==> src/rtl/microtile_bus_arbiter_if.sv <==
// rtl/microtile_bus_arbiter_if.sv - requester and shared-bus signal bundle for the microtile bus arbiter
interface microtile_bus_arbiter_if #(
  parameter int N_REQ = 4,
  parameter int DW    = 8
);
  logic [N_REQ-1:0]    req;
  logic [N_REQ-1:0]    last;
  logic [N_REQ*DW-1:0] data;
  logic [N_REQ-1:0]    gnt;
  logic [DW-1:0]       bus_out;
  logic                bus_valid;
  logic [1:0]          bus_owner;
  logic                busy;
  logic                abort;
  logic                trunc;

  modport master (
    output req, last, data,
    input  gnt, bus_out, bus_valid, bus_owner, busy, abort, trunc
  );

  modport slave (
    input  req, last, data,
    output gnt, bus_out, bus_valid, bus_owner, busy, abort, trunc
  );
endinterface

==> src/rtl/microtile_bus_arbiter.sv <==
// rtl/microtile_bus_arbiter.sv - round-robin burst arbiter sharing one registered bus among requesters
module microtile_bus_arbiter #(
  parameter int N_REQ     = 4,
  parameter int DW        = 8,
  parameter int MAX_BURST = 8
) (
  input  logic                  clk,
  input  logic                  rst_n,
  microtile_bus_arbiter_if.slave arb
);
  typedef enum logic [1:0] {IDLE, XFER, GAP} state_t;

  state_t           state, state_d;
  logic [1:0]       ptr, ptr_d;
  logic [1:0]       owner, owner_d;
  logic [3:0]       beat_cnt, beat_cnt_d;
  logic [N_REQ-1:0] gnt_q, gnt_d;
  logic [DW-1:0]    bus_out_q, bus_out_d;
  logic             bus_valid_q, bus_valid_d;
  logic [1:0]       bus_owner_q, bus_owner_d;
  logic             abort_q, abort_d;
  logic             trunc_q, trunc_d;

  logic [1:0]       pick, cand;
  logic             found;
  logic             own_req, own_last;
  logic [DW-1:0]    own_data;

  assign own_req  = arb.req[owner];
  assign own_last = arb.last[owner];
  assign own_data = arb.data[int'(owner)*DW +: DW];

  // First requester at or after ptr, wrapping modulo N_REQ.
  always_comb begin
    pick  = '0;
    cand  = '0;
    found = 1'b0;
    for (int k = 0; k < N_REQ; k++) begin
      cand = 2'((int'(ptr) + k) % N_REQ);
      if (!found && arb.req[cand]) begin
        found = 1'b1;
        pick  = cand;
      end
    end
  end

  always_comb begin
    state_d     = state;
    ptr_d       = ptr;
    owner_d     = owner;
    beat_cnt_d  = beat_cnt;
    gnt_d       = gnt_q;
    bus_out_d   = '0;
    bus_valid_d = 1'b0;
    bus_owner_d = bus_owner_q;
    abort_d     = 1'b0;
    trunc_d     = 1'b0;
    case (state)
      IDLE: begin
        if (found) begin
          state_d    = XFER;
          owner_d    = pick;
          gnt_d      = N_REQ'(1) << pick;
          beat_cnt_d = '0;
        end
      end
      XFER: begin
        if (own_req) begin
          bus_out_d   = own_data;
          bus_valid_d = 1'b1;
          bus_owner_d = owner;
          beat_cnt_d  = beat_cnt + 4'd1;
          // last wins over the burst limit when both land on one beat
          if (own_last || beat_cnt_d == 4'(MAX_BURST)) begin
            state_d = GAP;
            gnt_d   = '0;
            trunc_d = !own_last;
          end
        end else begin
          state_d = GAP;
          gnt_d   = '0;
          abort_d = 1'b1;
        end
      end
      GAP: begin
        state_d = IDLE;
        ptr_d   = (int'(owner) == N_REQ - 1) ? 2'd0 : owner + 2'd1;
      end
      default: state_d = IDLE;
    endcase
  end

  always_ff @(posedge clk or negedge rst_n) begin
    if (!rst_n) begin
      state       <= IDLE;
      ptr         <= '0;
      owner       <= '0;
      beat_cnt    <= '0;
      gnt_q       <= '0;
      bus_out_q   <= '0;
      bus_valid_q <= 1'b0;
      bus_owner_q <= '0;
      abort_q     <= 1'b0;
      trunc_q     <= 1'b0;
    end else begin
      state       <= state_d;
      ptr         <= ptr_d;
      owner       <= owner_d;
      beat_cnt    <= beat_cnt_d;
      gnt_q       <= gnt_d;
      bus_out_q   <= bus_out_d;
      bus_valid_q <= bus_valid_d;
      bus_owner_q <= bus_owner_d;
      abort_q     <= abort_d;
      trunc_q     <= trunc_d;
    end
  end

  assign arb.gnt       = gnt_q;
  assign arb.bus_out   = bus_out_q;
  assign arb.bus_valid = bus_valid_q;
  assign arb.bus_owner = bus_owner_q;
  assign arb.busy      = (state != IDLE);
  assign arb.abort     = abort_q;
  assign arb.trunc     = trunc_q;
endmodule
==> src/flat_wrapper.sv <==
// flat-port wrapper written by rule: the top's interface ports become plain ports
module microtile_bus_arbiter_flat 
#(
  parameter int N_REQ     = 4,
  parameter int DW        = 8,
  parameter int MAX_BURST = 8
)
  (clk, rst_n, arb_req, arb_last, arb_data, arb_gnt, arb_bus_out, arb_bus_valid, arb_bus_owner, arb_busy, arb_abort, arb_trunc);
  microtile_bus_arbiter_if #(.N_REQ(N_REQ), .DW(DW)) arb_i ();
  input  logic clk;
  input  logic rst_n;
  input wire logic [$bits(arb_i.req)-1:0] arb_req;
  input wire logic [$bits(arb_i.last)-1:0] arb_last;
  input wire logic [$bits(arb_i.data)-1:0] arb_data;
  output wire logic [$bits(arb_i.gnt)-1:0] arb_gnt;
  output wire logic [$bits(arb_i.bus_out)-1:0] arb_bus_out;
  output wire logic [$bits(arb_i.bus_valid)-1:0] arb_bus_valid;
  output wire logic [$bits(arb_i.bus_owner)-1:0] arb_bus_owner;
  output wire logic [$bits(arb_i.busy)-1:0] arb_busy;
  output wire logic [$bits(arb_i.abort)-1:0] arb_abort;
  output wire logic [$bits(arb_i.trunc)-1:0] arb_trunc;
  assign arb_i.req = arb_req;
  assign arb_i.last = arb_last;
  assign arb_i.data = arb_data;
  assign arb_gnt = arb_i.gnt;
  assign arb_bus_out = arb_i.bus_out;
  assign arb_bus_valid = arb_i.bus_valid;
  assign arb_bus_owner = arb_i.bus_owner;
  assign arb_busy = arb_i.busy;
  assign arb_abort = arb_i.abort;
  assign arb_trunc = arb_i.trunc;
  microtile_bus_arbiter #(.N_REQ(N_REQ), .DW(DW), .MAX_BURST(MAX_BURST)) u_core (.clk(clk), .rst_n(rst_n), .arb(arb_i));
endmodule
==> config.mk <==
export PLATFORM = ihp-sg13g2
export DESIGN_NAME = microtile_bus_arbiter_flat
export DESIGN_NICKNAME = d
export VERILOG_FILES = /design/src/rtl/microtile_bus_arbiter_if.sv /design/src/rtl/microtile_bus_arbiter.sv /design/src/flat_wrapper.sv
export SDC_FILE = /design/constraint.sdc
export NUM_CORES = 1
export LEC_CHECK = 0
export BUFFER_PORTS_ARGS = -buffer_cell sg13g2_buf_2
export CAP_MARGIN = 20
export CORE_ASPECT_RATIO = 0.7
export CORE_MARGIN = 18
export CORE_UTILIZATION = 45
export CTS_CLUSTER_DIAMETER = 60
export CTS_CLUSTER_SIZE = 7
export DETAILED_ROUTE_END_ITERATION = 8
export HOLD_SLACK_MARGIN = 0.1
export PLACE_DENSITY = 0.73
export SLEW_MARGIN = 20
export SYNTH_ARGS = -nofsm -noshare
export SYNTH_HDL_FRONTEND = slang
export SYNTH_SLANG_ARGS = --single-unit
==> constraint.sdc <==
create_clock -name clk -period 3.1 [get_ports clk]
set_clock_uncertainty 0.1 [all_clocks]
set_input_delay 0.775 -clock clk [delete_from_list [all_inputs] [get_ports clk]]
set_output_delay 0.775 -clock clk [all_outputs]
set_load 0.1 [all_outputs]
==> summary.md, run 1 <==
| Metric | Value |
|---|---|
| Outcome | complete, no violations |
| Syn Nets | between 150 and 200 |
| Initial Util | 48.5% |
| Layout net count | 253 |
| Synth Instances | about 140 |
| TritonCTS clock tree | done |
| Sw Share | just under 40% |
| Port Buffers | 59 |
| Worst-margin pin slew | about 0.37 ns |
| Vias per inst | ~6.4 |
| WL Metal2 | ~3700 um |
| Power per Cell Area | between 400 and 500 nW/um^2 |
| Setup ws final | 1.38 ns |
| Area occupied by multi-input gates | about 1200 sq um |
| Area contributors post-synth | dfrbpq_1 (49%), mux4_1 (16%), o21ai_1 (5.0%), nor2b_1 (4.4%), a221oi_1 (2.7%) |
| Final non-filler cell total | 210 |
| Tapcells | 0 |
| CP arrival | around 1.7 ns |
| Initial antenna violation count | 0 |
| Fillers | 310 |
| Global route total overflow | 0 |
| Synth top area share | between 40% and 50% |
| Post-CTS setup buffers | 0 |
| Max-cap violations | 0 |
| Max Freq | between 0.5 and 0.6 GHz |
| Synthesized cell area | ~2700 sq um |
| First-pass GRT wire length | 9850 um |
| Pre-antenna DRT Iters | 4 |
| GRT Util Overall | 6.91% |
| Peak supply drop | roughly 8.4 mV |
| Power share of the clock group | a little over 8% |
| DR WL/cell | a little under 30 um |
| Yosys cell types | 27 |
| Metal3 wire length | approximately 2400 um |
| Vias in the first global route | between 1k and 1.5k |
| P_leak | roughly 160 nW |
| Worst-Skew Late Latency | about 0.2 ns |
| Worst Path Max Fanout | 7 |
| Routed Antenna Nets | 0 |
| Core box area | about 5600 sq um |
| Clock Sinks | 27 |
| CP dominant cell by count | buf_1 |
| Fin. Hold Viols | 0 |
| RSZ-0062 raised after global routing | no |
| Placement Setup Slack | around 1.2 ns |
| Clock-pin slew on the worst setup and hold paths | about 0.040 ns |
| Post-synth top area cell | dfrbpq_1 |
| CP Data Required Time | just over 3 ns |
| Slew HR | a little under nine tenths |
| Initial DRC count | 117 |
| CTS max path bufs | 2 |
| Diodes inserted | 0 |
| HP Class | reg2reg |
| Critical-path cell list | buf_2 -> mux4_1 -> nand2_2 -> buf_1 -> buf_1 -> inv_1 -> o21ai_1 |
| Die X | between 100 and 150 um |
| Post_cts resized | 0 |
| Die area | approximately 13000 sq um |
| Crit end category | register |
| Synth Register Bits | 27 |
| Sequential power share | around 44% |
| Syn Area/Cell | around 19 sq um |
| Setup CP Type | in2reg |
| Routed wire length | just over 6000 um |
| # setup viols final | 0 |
| Layout area overhead | 22.6% |
| Int Power | about 0.99 mW |
| Final min period | 1.72 ns |
| Pin count of the biggest net entering global routing | 9 |
| Setup tns final | 0 ns |
| Switching Power | between 0.6 and 0.7 mW |
| Die Ht | slightly above 100 um |
| DP HPWL | about 5000 um |
| Cts hold-fix bufs | 0 |
| CP max stage delay | 0.27 ns |
| Yosys warnings | 1 |
| Dpl cells | between 200 and 250 |
| Slew Viols, Final | 0 |
| Vias post-DR | approximately 1.3k |
| Period Utilization, post-route | between 50% and 60% |
| Startpoint Class | input pin |
| Register area share after synthesis | between 40% and 50% |
| FP Rows | 16 |
| Final Wtd Congestion | between 0.5 and 0.6 |
| Layout cell share with drive strength beyond 1 | 32.4% |
| DRC Markers | 0 |
| Register Area | between 1000 and 1500 sq um |
| Clock buffer count from CTS | 5 |
| Root buffer cell | buf_4 |
| H-Tree Depth | 2 |
| Power share of the combinational group | between 40% and 50% |
| Metal4 WL | 90 um |
| Top_reg_cell synth | dfrbpq_1 |
| I/O Pins | 60 |
| Slowest-stage cell, CP | mux4_1 |
| Max-fanout violation count | 0 |
[synth_stat cells, drive strengths merged (4+ instances only)]
master	number
dfrbpq	27
nand3	7
o21ai	15
mux4	11
buf	6
inv	13
nor2b	14
a22oi	4
a21oi	5
nand2	8
nor2	9
a221oi	5
nand2b	5
[layout by cell type (no fill, tap or decap), drive strengths merged]
| cell type | n |
|---|---|
| a221oi | 5 |
| nand4 | 1 |
| nor2 | 9 |
| o21ai | 15 |
| mux4 | 11 |
| and2 | 2 |
| dfrbpq | 27 |
| nand3 | 7 |
| nand2 | 8 |
| a21o | 2 |
| a22oi | 4 |
| buf | 74 |
| or4 | 2 |
| xor2 | 1 |
| nand2b | 5 |
| nor2b | 14 |
| and3 | 1 |
| inv | 14 |
| a21oi | 5 |
| nand3b | 1 |
| nor3 | 2 |
[power groups by stage]
| stage | clock network (mW) | registers [mW] | logic, mW |
|---|---|---|---|
| after floorplan | 0 | 0.926 | 0.401 |
| after global placement | 0 | 0.706 | 0.755 |
| after detailed placement | 0 | 0.710 | 0.772 |
| after CTS | 0.134 | 0.704 | 0.774 |
| after global routing | 0.146 | 0.716 | 0.823 |
| final | 0.131 | 0.702 | 0.772 |
[state kept, by name, indices dropped and copies added (netlist names), 2 cells and up]
name and cells:
u_core.arb.bus_out 8, u_core.arb.gnt 4, u_core.beat_cnt 4, u_core.arb.bus_owner 2, u_core.owner 2, u_core.ptr 2, u_core.state 2
[metal layers]
layer / global-route usage (%) / vias to the layer above / part of all wire (%)
Metal5: 0 / - / 0
Metal4: 0 / 0 / 1.5
Metal3: 9.61 / 30 / 38
Metal2: 18.9 / 625 / 60
Metal1: - / 680 / -
[final timing paths]
path	from	to	slack [ns]	cells past startpoint
max in group asynchronous	rst_n	u_core.arb.gnt[3]	1.70	3
hold / removal	u_core.arb.bus_owner[1]	u_core.arb.bus_owner[1]	0.19	2
hold reg to reg	u_core.arb.bus_owner[1]	u_core.arb.bus_owner[1]	0.19	2
min in group asynchronous	rst_n	u_core.ptr[0]	0.70	1
setup reg to reg	u_core.owner[0]	u_core.arb.bus_owner[0]	1.66	6
setup / recovery	arb_req[3]	u_core.arb.bus_owner[0]	1.38	7
[worst max-delay path: cells and delay by family]
family / cells / cell delay [ns]
buf+inv: 4 / 0.48
simple gates: 1 / 0.08
mux: 1 / 0.27
compound gates: 1 / 0.08
[metrics by stage]
step	utilization, %	cell area, sq um	hold slack (ns)	power, mW
2_1_floorplan	-	2700	0.169	1.33
3_3_place_gp	58.0	3230	0.177	1.46
3_5_place_dp	58.0	3230	0.177	1.48
4_1_cts	59.4	3310	0.191	1.61
5_1_grt	59.4	3310	0.213	1.68
6_report	59.4	3310	0.189	1.61
[area by class of cell]
| class | instances | area share, % |
|---|---|---|
| flip-flops and latches | 27 | 39.9 |
| multi-input cells | 95 | 37.2 |
| repair buffers | 69 | 18.4 |
| clock buffers | 5 | 2.19 |
| inverters | 13 | 2.14 |
| clock inverters | 1 | 0.164 |
[logic make-up (layout without fill, tap and decap cells)]
logic type,after synthesis,in the layout,synth area share (%)
mux,11,11,15.5
buf+inv,19,88,5.44
xor+xnor,1,1,0.537
simple gates,52,52,17.6
compound gates,31,31,11.9
flops,27,27,49.0
Power figures use the tool's default switching activity.
==> run 2: changes to the inputs <==
Clock period 3.1 ns to 1.68 ns, I/O delays scaled along.
==> run 2 against run 1 <==
Against the previous run:
- sequential share of layout area up 0.15 points
- routed wire length down 2.2%
- global-route usage down 0.20 points
- highest routed layer unchanged
- critical path type is now reg2out
- clock power up 89%
- critical endpoint is now arb_busy
- largest power group unchanged
- largest cell class unchanged
==> summary.md, run 2 (same netlist as run 1, synthesis figures left out) <==
| Metric | Value |
|---|---|
| Die X | 129 um (unchanged) |
| Power per Cell Area | 898 nW/um^2 (+85%) |
| TritonCTS clock tree | done |
| Worst-Skew Late Latency | 0.20 ns (about the same) |
| Switching Power | 1.14 mW (+85%) |
| Final min period | between 1 and 1.5 ns |
| R2R setup slack | 0.41 ns (-1.25 ns) |
| Post-layout util | 59.2% (-0.23 points) |
| Slew HR | 89.7% (+4.5 points) |
| R2r startpoint | u_core.owner[0] |
| Initial antenna violation count | 0 (unchanged) |
| Power share of the combinational group | 48.0% (about the same) |
| Layout area overhead | 22.1% |
| Slowest-stage cell, CP | dfrbpq_1 |
| Max-fanout violation count | 0 (unchanged) |
| Worst-margin pin slew | 0.258 ns (-0.113 ns) |
| Power share of the clock group | 8.4% (+0.2 points) |
| Critical Path Sink | arb_busy |
| Port Buffers | 59 (unchanged) |
| Clock Sinks | 27 (unchanged) |
| Sequential power share | 43.6% (about the same) |
| First-pass GRT wire length | 9530 um (-3.3%) |
| Clock buffer count from CTS | 5 (unchanged) |
| CTS max path bufs | 2 (unchanged) |
| Period Utilization, post-route | 78.7% |
| Startpoint Class | register |
| RR Endpoint | u_core.arb.bus_out[2] |
| Routed wire length | 6030 um (-2.2%) |
| Setup CP Type | reg2out |
| Initial Util | 48.5% (unchanged) |
| Fin. Hold Viols | 0 (unchanged) |
| FP Rows | 16 (unchanged) |
| DR WL/cell | 29.0 um (-1.2%) |
| Cts hold-fix bufs | 0 (unchanged) |
| Clock-pin slew on the worst setup and hold paths | 0.04 ns (about the same) |
| Pre-antenna DRT Iters | 4 (unchanged) |
| Die area | 13000 sq um (unchanged) |
| Pin count of the biggest net entering global routing | 9 (unchanged) |
| Max FFs per register | 8 (unchanged) |
| Critical-path cell list | nor2_2 -> inv_1 -> buf_2 |
| Die Ht | 101 um (unchanged) |
| Vias per inst | 6.38 (+0.36%) |
| Critical path launch point | u_core.state[1] |
| Routed Antenna Nets | 0 (unchanged) |
| GRT Util Overall | 6.70% (-0.20 points) |
| Layout cell share with drive strength beyond 1 | 33.2% (+0.79 points) |
| Worst hold slack | 0.196 ns (+0.00690 ns) |
| Commonest non-fill, non-tap cell in the layout | buf_2 |
| RSZ-0062 raised after global routing | no |
| DP HPWL | 5040 um (-2.1%) |
| Root buffer cell | buf_4 |
| HP Class | reg2reg |
| Core box area | 5570 sq um (unchanged) |
| Max-cap violations | 0 (unchanged) |
| Peak supply drop | 6.63 mV (-21%) |
| Outcome | complete, no violations |
| Layout net count | 251 (-0.79%) |
| Worst Path Max Fanout | 7 (unchanged) |
| Most frequent cells in the layout | buf_2 (60), dfrbpq_1 (27), o21ai_1 (15) |
| Tapcells | 0 (unchanged) |
| H-Tree Depth | 2 (unchanged) |
| Vias post-DR | 1327 (-0.60%) |
| Final Wtd Congestion | 0.501 (-0.91%) |
| DRC Markers | 0 (unchanged) |
| I/O Pins | 60 (unchanged) |
| CP max stage delay | 0.21 ns (-0.06 ns) |
| CP arrival | 0.80 ns (-0.88 ns) |
| Post-CTS setup buffers | 0 (unchanged) |
| P_leak | 159 nW (+0.41%) |
| Post_cts resized | 0 (unchanged) |
| Initial DRC count | 123 (+5.1%) |
| Worst R2R Path Depth | 4 (-2) |
| Slew Viols, Final | 0 (unchanged) |
| # setup viols final | 0 (unchanged) |
| Vias in the first global route | 1357 (-2.7%) |
| Setup tns final | 0 ns (unchanged) |
| Diodes inserted | 0 (unchanged) |
| Int Power | 1.82 mW (+84%) |
| Sw Share | 38.6% (+0.12 points) |
| Crit end category | output pin |
| Power Total | 2.96 mW (+85%) |
| CP Data Required Time | 1.16 ns (-1.91 ns) |
| Global route total overflow | 0 (unchanged) |
| Max Freq | approximately 0.76 GHz |
## run 2: changes by cell type in the layout (fill, tap and decap cells not counted), sizes merged
cell and change:
buf -2
## run 2: final cells by class
type                       instances  area [sq um]
clock buffer                       5          72.6
clock inverter                     1          5.44
fill                             305          2280
inverter                          13          70.8
multi-input combinational         95          1230
sequential                        27          1320
timing repair buffer              67           595
## run 2: worst min path at each step
stage / startpoint / endpoint / slack [ns] / cells past startpoint
2_1_floorplan: u_core.beat_cnt[2] / u_core.beat_cnt[2] / 0.17 / 1
5_1_grt: u_core.arb.bus_owner[1] / u_core.arb.bus_owner[1] / 0.22 / 2
4_1_cts: u_core.arb.bus_owner[1] / u_core.arb.bus_owner[1] / 0.20 / 2
6_report: u_core.arb.bus_owner[1] / u_core.arb.bus_owner[1] / 0.20 / 2
3_5_place_dp: u_core.arb.bus_owner[1] / u_core.arb.bus_owner[1] / 0.19 / 2
3_3_place_gp: u_core.arb.bus_owner[1] / u_core.arb.bus_owner[1] / 0.17 / 2
## run 2: worst max-delay path: cells and delay by family (launching register included)
kind | cells | cell delay (ns)
buffers and inverters | 2 | 0.25
DFF | 1 | 0.21
and+or+nand+nor | 1 | 0.14
## run 2: layer usage
metal	routed length, um	global-route usage (%)	up-vias
Metal1	-	-	672
Metal2	3480	17.8	617
Metal3	2440	9.78	38
Metal4	111	0	0
Metal5	0	0	-
## run 2: power groups by stage
stage | clock, mW | combinational, mW | sequential [mW]
floorplan | 0 | 0.739 | 1.71
global placement | 0 | 1.40 | 1.30
detailed placement | 0 | 1.42 | 1.31
CTS | 0.253 | 1.42 | 1.29
global route | 0.283 | 1.51 | 1.32
finish | 0.248 | 1.42 | 1.29
## run 2: stage by stage
step	instances	setup slack [ns]	area [sq um]
after CTS	208	0.343	3300
after global placement	202	0.298	3220
after floorplan	141	0.454	2700
after global routing	208	0.273	3300
after detailed placement	202	0.224	3220
final	208	0.358	3300
